[config.mk]
export PLATFORM = asap7
export DESIGN_NAME = ehl_ddr_phy_rdlvl_ctrl
export DESIGN_NICKNAME = d
export VERILOG_FILES = /design/src/rtl/ehl_ddr_phy_rdlvl_ctrl.sv
export SDC_FILE = /design/constraint.sdc
export NUM_CORES = 1
export LEC_CHECK = 0
export BUFFER_PORTS_ARGS = -buffer_cell BUFx2_ASAP7_75t_R
export CAP_MARGIN = 30
export CORE_MARGIN = 1
export CORE_UTILIZATION = 55
export CORNER = TC
export DETAILED_ROUTE_END_ITERATION = 8
export GPL_TIMING_DRIVEN = 0
export HOLD_SLACK_MARGIN = 8.0
export PLACE_DENSITY = 0.8
export SETUP_SLACK_MARGIN = 40.0
export SLEW_MARGIN = 20
export SYNTH_ARGS = -nofsm -noshare
export SYNTH_HDL_FRONTEND = slang
export SYNTH_SLANG_ARGS = --single-unit
[constraint.sdc]
# times in ps, capacitances in fF
create_clock -name clk -period 320 [get_ports clk]
set_clock_uncertainty 15 [all_clocks]
set_input_delay 32 -clock clk [delete_from_list [all_inputs] [get_ports clk]]
set_output_delay 32 -clock clk [all_outputs]
set_load 5 [all_outputs]
[src/rtl/ehl_ddr_phy_rdlvl_ctrl.sv]
// -----------------------------------------------------------------------------
// ehl_ddr_phy_rdlvl_ctrl
//
// Multi-lane read-leveling trainer for the DDR PHY DLL delay lines. A run
// sweeps every tap of either the DQS delay bus (data mode) or the gate delay
// bus (gate mode) on all byte lanes at once, issues SAMPLES training reads per
// tap and scores each lane from the per-lane read responses. At the end each
// lane is programmed with the centre of its first passing window (data mode)
// or with the first passing tap (gate mode). Lanes that never pass, or every
// lane on a read timeout, are flagged in error and get their pre-run code back.
//
// Ports
//   clk            controller clock
//   reset          asynchronous, active-high reset
//   start          start a run (sampled only while idle)
//   mode           0 = data-eye (DQS) training, 1 = gate training; latched at start
//   rd_req         training read request, held until rd_ack
//   rd_ack         read done; rd_resp is valid in the same cycle
//   rd_resp        per-lane pass flag for the acknowledged read
//   rdlvl_delay    per-lane DQS delay codes, lane i at [i*DLY_W +: DLY_W]
//   rdlvl_gate_dly per-lane gate delay codes, same packing
//   rdlvl_gate_en  high throughout a gate-mode run
//   busy           run in progress
//   done           one-cycle pulse at the end of a run
//   error          per-lane failure flags, valid from done until the next start
// -----------------------------------------------------------------------------
module ehl_ddr_phy_rdlvl_ctrl #(
    parameter int LANES   = 2,
    parameter int DLY_W   = 3,
    parameter int SAMPLES = 2,
    parameter int SETTLE  = 4,
    parameter int TIMEOUT = 64,
    parameter int DEFAULT = 0
) (
    input  logic                   clk,
    input  logic                   reset,
    input  logic                   start,
    input  logic                   mode,
    output logic                   rd_req,
    input  logic                   rd_ack,
    input  logic [LANES-1:0]       rd_resp,
    output logic [LANES*DLY_W-1:0] rdlvl_delay,
    output logic [LANES*DLY_W-1:0] rdlvl_gate_dly,
    output logic                   rdlvl_gate_en,
    output logic                   busy,
    output logic                   done,
    output logic [LANES-1:0]       error
);

    localparam int SET_W = $clog2(SETTLE + 1);
    localparam int SMP_W = $clog2(SAMPLES + 1);
    localparam int TMO_W = $clog2(TIMEOUT + 1);

    localparam logic [DLY_W-1:0] TAP_MAX     = '1;
    localparam logic [DLY_W-1:0] TAP_DEFAULT = DLY_W'(DEFAULT);

    typedef enum logic [2:0] {
        S_IDLE,
        S_SETTLE,
        S_REQ,
        S_WAIT,
        S_EVAL,
        S_CALC,
        S_DONE
    } state_t;

    state_t                         state_reg;
    logic                           mode_reg;
    logic [DLY_W-1:0]               tap_reg;
    logic [SET_W-1:0]               settle_cnt_reg;
    logic [SMP_W-1:0]               sample_cnt_reg;
    logic [TMO_W-1:0]               wait_cnt_reg;
    logic [LANES-1:0]               tap_pass_reg;
    logic [LANES-1:0]               found_reg;
    logic [LANES-1:0]               closed_reg;
    logic [LANES-1:0][DLY_W-1:0]    lo_reg;
    logic [LANES-1:0][DLY_W-1:0]    hi_reg;
    logic [LANES-1:0][DLY_W-1:0]    delay_reg;
    logic [LANES-1:0][DLY_W-1:0]    gate_reg;
    logic [LANES-1:0][DLY_W-1:0]    saved_reg;
    logic [LANES-1:0][DLY_W-1:0]    mid;
    logic                           rd_req_reg;
    logic                           busy_reg;
    logic                           done_reg;
    logic [LANES-1:0]               error_reg;

    // Window centre per lane; the sum carries one extra bit so lo+hi never
    // overflows before the floor division.
    genvar gi;
    generate
        for (gi = 0; gi < LANES; gi++) begin : g_lane
            logic [DLY_W:0] sum;
            assign sum     = {1'b0, lo_reg[gi]} + {1'b0, hi_reg[gi]};
            assign mid[gi] = sum[DLY_W:1];
        end
    endgenerate

    always_ff @(posedge clk or posedge reset) begin
        if (reset) begin
            state_reg      <= S_IDLE;
            mode_reg       <= 1'b0;
            tap_reg        <= '0;
            settle_cnt_reg <= '0;
            sample_cnt_reg <= '0;
            wait_cnt_reg   <= '0;
            tap_pass_reg   <= '0;
            found_reg      <= '0;
            closed_reg     <= '0;
            rd_req_reg     <= 1'b0;
            busy_reg       <= 1'b0;
            done_reg       <= 1'b0;
            error_reg      <= '0;
            for (int i = 0; i < LANES; i++) begin
                lo_reg[i]    <= '0;
                hi_reg[i]    <= '0;
                delay_reg[i] <= TAP_DEFAULT;
                gate_reg[i]  <= TAP_DEFAULT;
                saved_reg[i] <= TAP_DEFAULT;
            end
        end else begin
            done_reg <= 1'b0;
            case (state_reg)
                S_IDLE: begin
                    if (start) begin
                        mode_reg       <= mode;
                        tap_reg        <= '0;
                        found_reg      <= '0;
                        closed_reg     <= '0;
                        error_reg      <= '0;
                        tap_pass_reg   <= '1;
                        settle_cnt_reg <= '0;
                        sample_cnt_reg <= '0;
                        busy_reg       <= 1'b1;
                        for (int i = 0; i < LANES; i++) begin
                            lo_reg[i]    <= '0;
                            hi_reg[i]    <= '0;
                            // Snapshot the bus this run will overwrite so a
                            // failed lane can be put back.
                            saved_reg[i] <= mode ? gate_reg[i] : delay_reg[i];
                        end
                        state_reg <= S_SETTLE;
                    end
                end

                S_SETTLE: begin
                    for (int i = 0; i < LANES; i++) begin
                        if (mode_reg) gate_reg[i]  <= tap_reg;
                        else          delay_reg[i] <= tap_reg;
                    end
                    if (settle_cnt_reg == SET_W'(SETTLE - 1)) begin
                        state_reg <= S_REQ;
                    end else begin
                        settle_cnt_reg <= settle_cnt_reg + 1'b1;
                    end
                end

                S_REQ: begin
                    rd_req_reg   <= 1'b1;
                    wait_cnt_reg <= '0;
                    state_reg    <= S_WAIT;
                end

                S_WAIT: begin
                    if (rd_ack) begin
                        // Dropping rd_req here and re-raising it from S_REQ
                        // guarantees a low cycle between reads.
                        rd_req_reg   <= 1'b0;
                        tap_pass_reg <= tap_pass_reg & rd_resp;
                        if (sample_cnt_reg == SMP_W'(SAMPLES - 1)) begin
                            state_reg <= S_EVAL;
                        end else begin
                            sample_cnt_reg <= sample_cnt_reg + 1'b1;
                            state_reg      <= S_REQ;
                        end
                    end else if (wait_cnt_reg == TMO_W'(TIMEOUT - 1)) begin
                        rd_req_reg <= 1'b0;
                        error_reg  <= '1;
                        for (int i = 0; i < LANES; i++) begin
                            if (mode_reg) gate_reg[i]  <= saved_reg[i];
                            else          delay_reg[i] <= saved_reg[i];
                        end
                        busy_reg  <= 1'b0;
                        done_reg  <= 1'b1;
                        state_reg <= S_DONE;
                    end else begin
                        wait_cnt_reg <= wait_cnt_reg + 1'b1;
                    end
                end

                S_EVAL: begin
                    for (int i = 0; i < LANES; i++) begin
                        if (tap_pass_reg[i]) begin
                            if (!found_reg[i]) begin
                                found_reg[i] <= 1'b1;
                                lo_reg[i]    <= tap_reg;
                                hi_reg[i]    <= tap_reg;
                            end else if (!closed_reg[i]) begin
                                hi_reg[i] <= tap_reg;
                            end
                        end else if (found_reg[i]) begin
                            // A fail after the window opened closes it for
                            // good; later passing taps are ignored.
                            closed_reg[i] <= 1'b1;
                        end
                    end
                    if (tap_reg == TAP_MAX) begin
                        state_reg <= S_CALC;
                    end else begin
                        tap_reg        <= tap_reg + 1'b1;
                        settle_cnt_reg <= '0;
                        sample_cnt_reg <= '0;
                        tap_pass_reg   <= '1;
                        state_reg      <= S_SETTLE;
                    end
                end

                S_CALC: begin
                    for (int i = 0; i < LANES; i++) begin
                        if (found_reg[i]) begin
                            if (mode_reg) gate_reg[i]  <= lo_reg[i];
                            else          delay_reg[i] <= mid[i];
                        end else begin
                            error_reg[i] <= 1'b1;
                            if (mode_reg) gate_reg[i]  <= saved_reg[i];
                            else          delay_reg[i] <= saved_reg[i];
                        end
                    end
                    busy_reg  <= 1'b0;
                    done_reg  <= 1'b1;
                    state_reg <= S_DONE;
                end

                S_DONE: begin
                    state_reg <= S_IDLE;
                end

                default: begin
                    state_reg <= S_IDLE;
                end
            endcase
        end
    end

    assign rd_req         = rd_req_reg;
    assign busy           = busy_reg;
    assign done           = done_reg;
    assign error          = error_reg;
    assign rdlvl_delay    = delay_reg;
    assign rdlvl_gate_dly = gate_reg;
    // Gate enable tracks the run so the DLL masks dqs_90 only while gate
    // training is actually sweeping.
    assign rdlvl_gate_en  = busy_reg & mode_reg;

endmodule

Word-level counts from Yosys, hierarchy flattened --
Index checks and enable logic that the tools add are counted.
Cells by class: equal/unequal tests 37, add/sub/neg operators 6, bitwise operators 2, mux-type cells 82, reduce and logical (&&, ||, !) cells 30
Operators with widths (number):
- 2-to-1 mux 3 bit | 36
- inequality test 2 bit, second input constant | 21
- case mux 6 bit (3 select lines) | 2
- AND reduction 4 bit | 9
- AND reduction 5 bit | 7
- 2-to-1 mux 6 bit | 5
- case mux 6 bit (2 select lines) | 2
- inequality test 3 bit, second input constant | 7
- 2-to-1 mux 2 bit | 9
- case mux 2 bit (3 select lines) | 3
- case mux 3 bit (6 select lines) | 1
- AND reduction 3 bit | 5
- 2-to-1 mux 1 bit | 14
- 2-to-1 mux 7 bit | 2
- case mux 7 bit (2 select lines) | 1
- nonzero test 3 bit | 4
- == test 3 x 2 -> 1 bit, second input constant | 3
- == test 3 bit, second input constant | 3
- case mux 3 bit (3 select lines) | 1
- adder 3 x 3 -> 4 bit | 2
- case mux 2 bit (2 select lines) | 2
- adder 7 x 1 -> 7 bit, second input constant | 1
- == test 7 x 6 -> 1 bit, second input constant | 1
- adder 3 x 1 -> 3 bit, second input constant | 2
- 11 further kinds | 14
Word-level totals: output and inout bits 18, register bits 60, input bits 7

Logic depth before layout (Yosys ltp) --
Gate-level depths: netlist of the first run.
word-level depth 4, gate-level depth with buffers 8

Worst setup path after synthesis of the first run --
OpenSTA, ideal clock, no wires.
kind reg-to-reg, start point register state_reg[1], end point register gate_reg, in the netlist rdlvl_gate_dly[0], arrival 247.8 ps, setup time 28.0 ps, slack 29.2 ps, path buffers 2, cell stages (with the launch flop) 8, data required time 277.0 ps, period minus slack after synthesis 290.8 ps, path through DFFASRHQNx1 -> INVx2 -> BUFx6f -> OR4x1 -> AO21x2 -> OA211x2 -> BUFx6f -> OAI22x1
On the way: word-level cells in the longest chain between the ends 3, elaborated cells on any way between the ends 10
Ends and longest elaborated chain:
- start, declared | line 67 | state_t state_reg;
- start signal, assigned | line 100 | state_reg <= S_IDLE;
- start signal, assigned | line 141 | state_reg <= S_SETTLE;
- start signal, assigned | line 151 | state_reg <= S_REQ;
- == test 3 bit, or another cell as far along | line 122 | case (state_reg)
- inequality test 3 bit (no source line), or another cell as far along
- AND reduction 5 bit (no source line)
- end signal, assigned by index | line 147 | if (mode_reg) gate_reg[i] <= tap_reg;
- end signal, assigned by index | line 179 | if (mode_reg) gate_reg[i] <= saved_reg[i];
- end signal, assigned by index | line 220 | if (mode_reg) gate_reg[i] <= lo_reg[i];
- end, declared | line 79 | logic [LANES-1:0][DLY_W-1:0] gate_reg;
Parallel ways exist; a longest one is shown, timed or not. A chain may end at the register's enable or synchronous reset.

Final worst setup path of the first run --
start point register state_reg[0], end point register gate_reg, in the netlist rdlvl_gate_dly[5]
The elaborated chain is that of the path after synthesis.

==> results of run 1 <==
-- where the power goes --
group	switching [W]	total, W	internal (W)
Sequential	0.0000823	0.000410	0.000328
Combinational	0.000369	0.000730	0.000360
Clock	0.0000803	0.000168	0.0000877
-- metrics by stage --
stage | hold slack (ps) | setup slack [ps]
global route | 8.55 | 14.2
finish | 10.8 | 19.0
CTS | 9.56 | 20.9
global placement | 40.4 | 16.2
floorplan | 22.3 | 30.8
detailed placement | 34.1 | 15.4
-- critical path, delay by kind of cell, from the launching register on --
family | cells | cell delay, ps
compound gates | 3 | 75
simple gates | 1 | 34
buf+inv | 3 | 76
flops | 1 | 81
-- per-layer routing --
metal / track usage [%] / vias up
M2: 19.5 / 2024
M5: 1.99 / 0
M1: - / 1357
M4: 2.37 / 23
M7: 0 / -
M3: 20.5 / 188
M6: 0 / 0
-- layout by cell type (no fill, tap or decap), types with 2 or more instances in the layout --
cell,instances
BUFx10,2
MAJx2,2
OAI21x1,11
OR4x1,7
OA22x2,2
INVx3,2
DFFASRHQNx1,60
OA211x2,10
AO21x2,3
INVx2,4
TIEHIx1,60
AND4x1,4
OA222x2,11
BUFx3,23
AND2x2,7
AND3x2,2
OR2x2,5
NAND2x1,28
NOR2x1,10
BUFx12f,2
NOR3x1,2
XNOR2x2,5
BUFx6f,7
AND3x1,11
BUFx8,3
XOR2x2,3
AO21x1,20
AOI21x1,5
AO22x2,2
BUFx2,52
FAx1,2
OA21x2,19
OAI22x1,11
AO32x1,4
INVx1,43
OR3x1,11
-- final cells by class --
cell class	instances	area (sq um)	share of cell area [%]
Multi-Input combinational cell	206	22.8	37.3
Sequential cell	60	22.7	37.2
Timing Repair Buffer	56	4.77	7.80
Tie cell	60	2.62	4.29
Buffer	20	2.25	3.67
Inverter	48	2.23	3.65
Tap cell	68	1.98	3.24
Clock buffer	14	1.59	2.60
Clock inverter	2	0.146	0.239
-- repair_timing --
| item | in CTS | in global routing |
|---|---|---|
| endpoints found under the setup margin | 34 | 34 |
| hold endpoints to repair | 63 | 0 |
| pin swaps | 13 | 4 |
| setup buffers | 14 | 3 |
| gates cloned | 1 | 1 |
| resized for setup | 8 | 7 |
| hold buffers | 11 | 0 |
-- cell families (layout without fill, tap and decap cells) --
| group | count (synthesis) | count (layout) | share of synthesized area (%) |
|---|---|---|---|
| adder cells (fa/ha/maj) | 4 | 4 | 1.35 |
| XOR/XNOR | 8 | 8 | 2.59 |
| buffers and inverters | 68 | 140 | 8.31 |
| AO/OA/AOI/OAI | 102 | 102 | 24.7 |
| flip-flops | 60 | 60 | 45.9 |
| other | 1 | 60 | 0.0884 |
| AND/OR/NAND/NOR | 92 | 92 | 17.0 |
-- final timing paths --
path                       slack (ps)            from  cells after the start           endpoint
setup / recovery                   19    state_reg[0]                      7  rdlvl_gate_dly[5]
hold / removal                     11          rd_ack                      3  sample_cnt_reg[0]
setup reg to reg                   19    state_reg[0]                      7  rdlvl_gate_dly[5]
hold reg to reg                    41  rdlvl_delay[5]                      1     rdlvl_delay[5]
max in group asynchronous         242           reset                      5     rdlvl_delay[4]
min in group asynchronous          11           reset                      5           mode_reg
==> impl_results.md, run 1 <==
- Required time of the critical path: 347 ps
- DR iter-0 viols: 69
- Syn avg cell area: 0.148 sq um
- VDD IR-drop max: 6.30 mV
- Largest net degree at the start of global routing: 27
- Via density: 6.73
- FMAX: 3.32 GHz
- Top Metal Used: M5
- M2 Wirelength: 341 um
- CP Launch Type: flip-flop
- Total power after layout: 0.00131 W
- Largest stage delay on the critical path: 81 ps
- Gpl congestion: 0.541
- CTS max path bufs: 2
- Die width: 11.5 um
- Endpoints failing hold: 0
- Final-report max-slew violation count: 0
- Gr usage total: 9.17%
- Post-DRT Antenna Nets: 0
- Post-route design area: 61.1 sq um
- Largest area contributor in the netlist: DFFASRHQNx1
- Static Leak: 43.7 nW
- Via count: 3592
- Synth top area cells: DFFASRHQNx1, NAND2x1, INVx1, OA21x2, OA222x2
- CTS tree: done
- Final Setup Violations: 0
- Synth Instances: 335
- Max FO, Critical Path: 6
- M3 routed WL: 534 um
- Critical-path cell list: BUFx3, OR3x1, BUFx6f, AO21x2, OA211x2, BUFx6f, OAI22x1
- Num rows: 34
- Max FFs per register: 7
- Placed insts: 488
- Final setup TNS: 0 ps
- Ratio of cells with drive above 1 in the final layout: 37.1%
- GRT overflow: 0
- Post-synth top cells: DFFASRHQNx1, INVx1, NAND2x1
- Fin util: 70.5%
- WS Path Type: flip-flop to flip-flop
- Worst-Skew Late Latency: 62 ps
- Critical path capture point type: flip-flop
- Top-count cell post-synth: DFFASRHQNx1
- Post-Layout Cell Count: 534
- Outcome: finished clean
- DRC Markers: 0
- Top-area cell type share of the netlist area: 45.9%
- Diode count: 0
- # Max-Cap Violations: 0
- Final Cycle Share: 94.1%
- Cell Area, Synth: 49.5 sq um
- Yosys warnings: 1
- Worst Path Arrival: 328 ps
- Drt total wl: 965 um
- Post-synthesis register bit count: 60
- Slowest library cell on the worst path: DFFASRHQNx1
- RSZ-0062 raised after global routing: yes
- Nets@finish: 470
- First-pass DRT Iterations: 4
- Hold Path Class: input pin to flip-flop
- Power per cell area: 21400 nW/um^2
- Worst slew pin tran: 59.6 ps
- Synth unique cells: 38
- Initial Utilization: 57.1%
- CTS root buf: BUFx2
- CTS Buf Count: 9
- First-pass GRT wire length: 1.57 mm
- Die ar.: 132 sq um
- FILL cells: 456
- Most used cell, CP: BUFx6f
- Clock transition at the registers of the reported paths: 30 ps
- H-tree Lvls: 3
- Post-DP HPWL: 702 um
- IO buf count: 24
- Number of global-route vias before repair: 3328
- Clock sink count: 60
- Seq/Total Area, Yosys: 45.9%
- Ys async rst share: 100%
- Die Y: 11.5 um
- Slew HR: 81.4%
- Post-DP Area: 56.5 sq um
- WL M4: 75 um
- Dominant synthesized flop cell: DFFASRHQNx1
- Area delta synth->final: 23.5%
- Final worst path period need: 301 ps
- Core Region: 86.8 sq um
- I/O Pins: 25
- WL per Instance: 1.81 um
Power figures use the tool's default switching activity.
==> run 2: changes to the inputs <==
- CORE_MARGIN: 1 -> 1.2
- REMOVE_ABC_BUFFERS: unset -> 1
==> run 2 against run 1 <==
Net effect: routed wire length grew 2.6%; sequential share of layout area shrank 0.40 points; sequential cell count is the same; die area grew 7.1%; global-route usage shrank 0.61 points; hold slack gained 1.2 ps; worst setup slack gained 8.7 ps; combinational power grew 3.2%; register-to-register slack gained 9 ps; cell count grew 0.75%; critical endpoint is now rdlvl_gate_dly[3].
==> impl_results.md, run 2 (synthesis gave the netlist of run 1 again) <==
- H-tree Lvls: 3
- Power per cell area: 21200 nW/um^2
- Worst Path Arrival: 316 ps
- M2 Wirelength: 346 um
- Clock sink count: 60
- CTS max path bufs: 2
- Max FFs per register: 7
- CP Launch Type: flip-flop
- RSZ-0062 raised after global routing: yes
- FILL cells: 384
- Most frequent cells in the layout: DFFASRHQNx1, TIEHIx1, BUFx2
- WL per Instance: 1.84 um
- Outcome: finished clean
- DR iter-0 viols: 125
- M3 routed WL: 485 um
- Gpl congestion: 0.567
- GRT overflow: 0
- Core Region: 86.3 sq um
- First-pass DRT Iterations: 4
- Ratio of cells with drive above 1 in the final layout: 39.8%
- Die ar.: 141 sq um
- CTS root buf: BUFx2
- Post-DP HPWL: 659 um
- First-pass GRT wire length: 1.56 mm
- Final worst path period need: 292 ps
- Diode count: 0
- DRC Markers: 0
- Post-DRT Antenna Nets: 0
- IO buf count: 24
- Worst-Skew Late Latency: 61 ps
- Final Setup Violations: 0
- Die width: 11.9 um
- Initial Utilization: 57.4%
- Die Y: 11.9 um
- FMAX: 3.42 GHz
- WHS: 12.0 ps
- Drt total wl: 990 um
- Required time of the critical path: 344 ps
- # Max-Cap Violations: 0
- Final-report max-slew violation count: 0
- WS Path Type: flip-flop to flip-flop
- Num rows: 34
- R2r startpoint: state_reg[1]
- Static Leak: 44.5 nW
- Gr usage total: 8.57%
- WL M4: 134 um
- Max FO, Critical Path: 6
- Final Cycle Share: 91.4%
- Via count: 3752
- CP startpoint: state_reg[1]
- VDD IR-drop max: 5.91 mV
- Number of global-route vias before repair: 3205
- CTS tree: done
- Clock transition at the registers of the reported paths: 31 ps
- Area delta synth->final: 24.8%
- Via density: 6.97
- I/O Pins: 25
- Critical path capture point type: flip-flop
- Endpoints failing hold: 0
- Slew HR: 72.8%
- Largest net degree at the start of global routing: 27
- Hold Path Class: input pin to async pin
- Nets@finish: 476
- CTS Buf Count: 9
- Worst slew pin tran: 87.1 ps
- Final setup TNS: 0 ps
## run 2: worst max-delay path: stages, from the launching register on
cell,delay (ps)
DFFASRHQNx1,82
BUFx3,34
OA211x2,38
AO21x2,29
OA211x2,53
OAI22x1,18
## run 2: per-layer routing
layer	up-vias	global-route usage [%]	share of wire [%]
M1	1369	-	-
M2	2031	20.9	35
M3	326	16.6	49
M4	24	1.99	14
M5	2	2.53	2.2
M6	0	0	0.10
M7	-	0	0
## run 2: stage by stage
step	instance area, sq um	cells	setup slack (ps)	utilization (%)	total power [W]
after CTS	60.3	526	29.4	69.9	0.00126
after floorplan	50.2	374	-6.21	-	0.000939
after global placement	53.9	466	-31.3	62.5	0.00102
final	61.8	538	27.6	71.6	0.00131
after detailed placement	54.4	468	-34.9	63.1	0.00103
after global routing	61.8	538	20.2	71.6	0.00136
## run 2: what timing repair did
| item | in CTS | in global routing |
|---|---|---|
| resized for setup | 17 | 12 |
| setup endpoints to repair | 53 | 32 |
| pin swaps | 29 | 15 |
| setup buffers | 32 | 11 |
| cloned | 1 | 0 |
| hold buffers | 11 | 1 |
| hold endpoints to repair | 26 | 3 |
## run 2: final timing paths
kind | end | slack (ps) | cells after the start
setup / recovery | rdlvl_gate_dly[3] | 28 | 5
max in group asynchronous | closed_reg[1] | 229 | 5
min in group clk | tap_reg[2] | 13 | 4
setup reg to reg | rdlvl_gate_dly[3] | 28 | 5
hold reg to reg | rdlvl_delay[5] | 40 | 1
hold / removal | wait_cnt_reg[1] | 12 | 5
## run 2: power breakdown
group	leakage, nW	switching (W)	internal (W)
Sequential	9.90	0.0000918	0.000328
Combinational	33.0	0.000374	0.000379
Clock	1.54	0.0000739	0.0000661
## run 2: area by class of cell
cell class / count / area [sq um] / area share, %
flip-flops and latches: 60 / 22.7 / 36.8
tie cells: 60 / 2.62 / 4.25
clock buffers: 13 / 1.28 / 2.08
inverters: 48 / 2.23 / 3.61
repair buffers: 81 / 7.41 / 12.0
well taps: 68 / 1.98 / 3.21
clock inverters: 1 / 0.0729 / 0.118
multi-input cells: 207 / 23.4 / 37.9
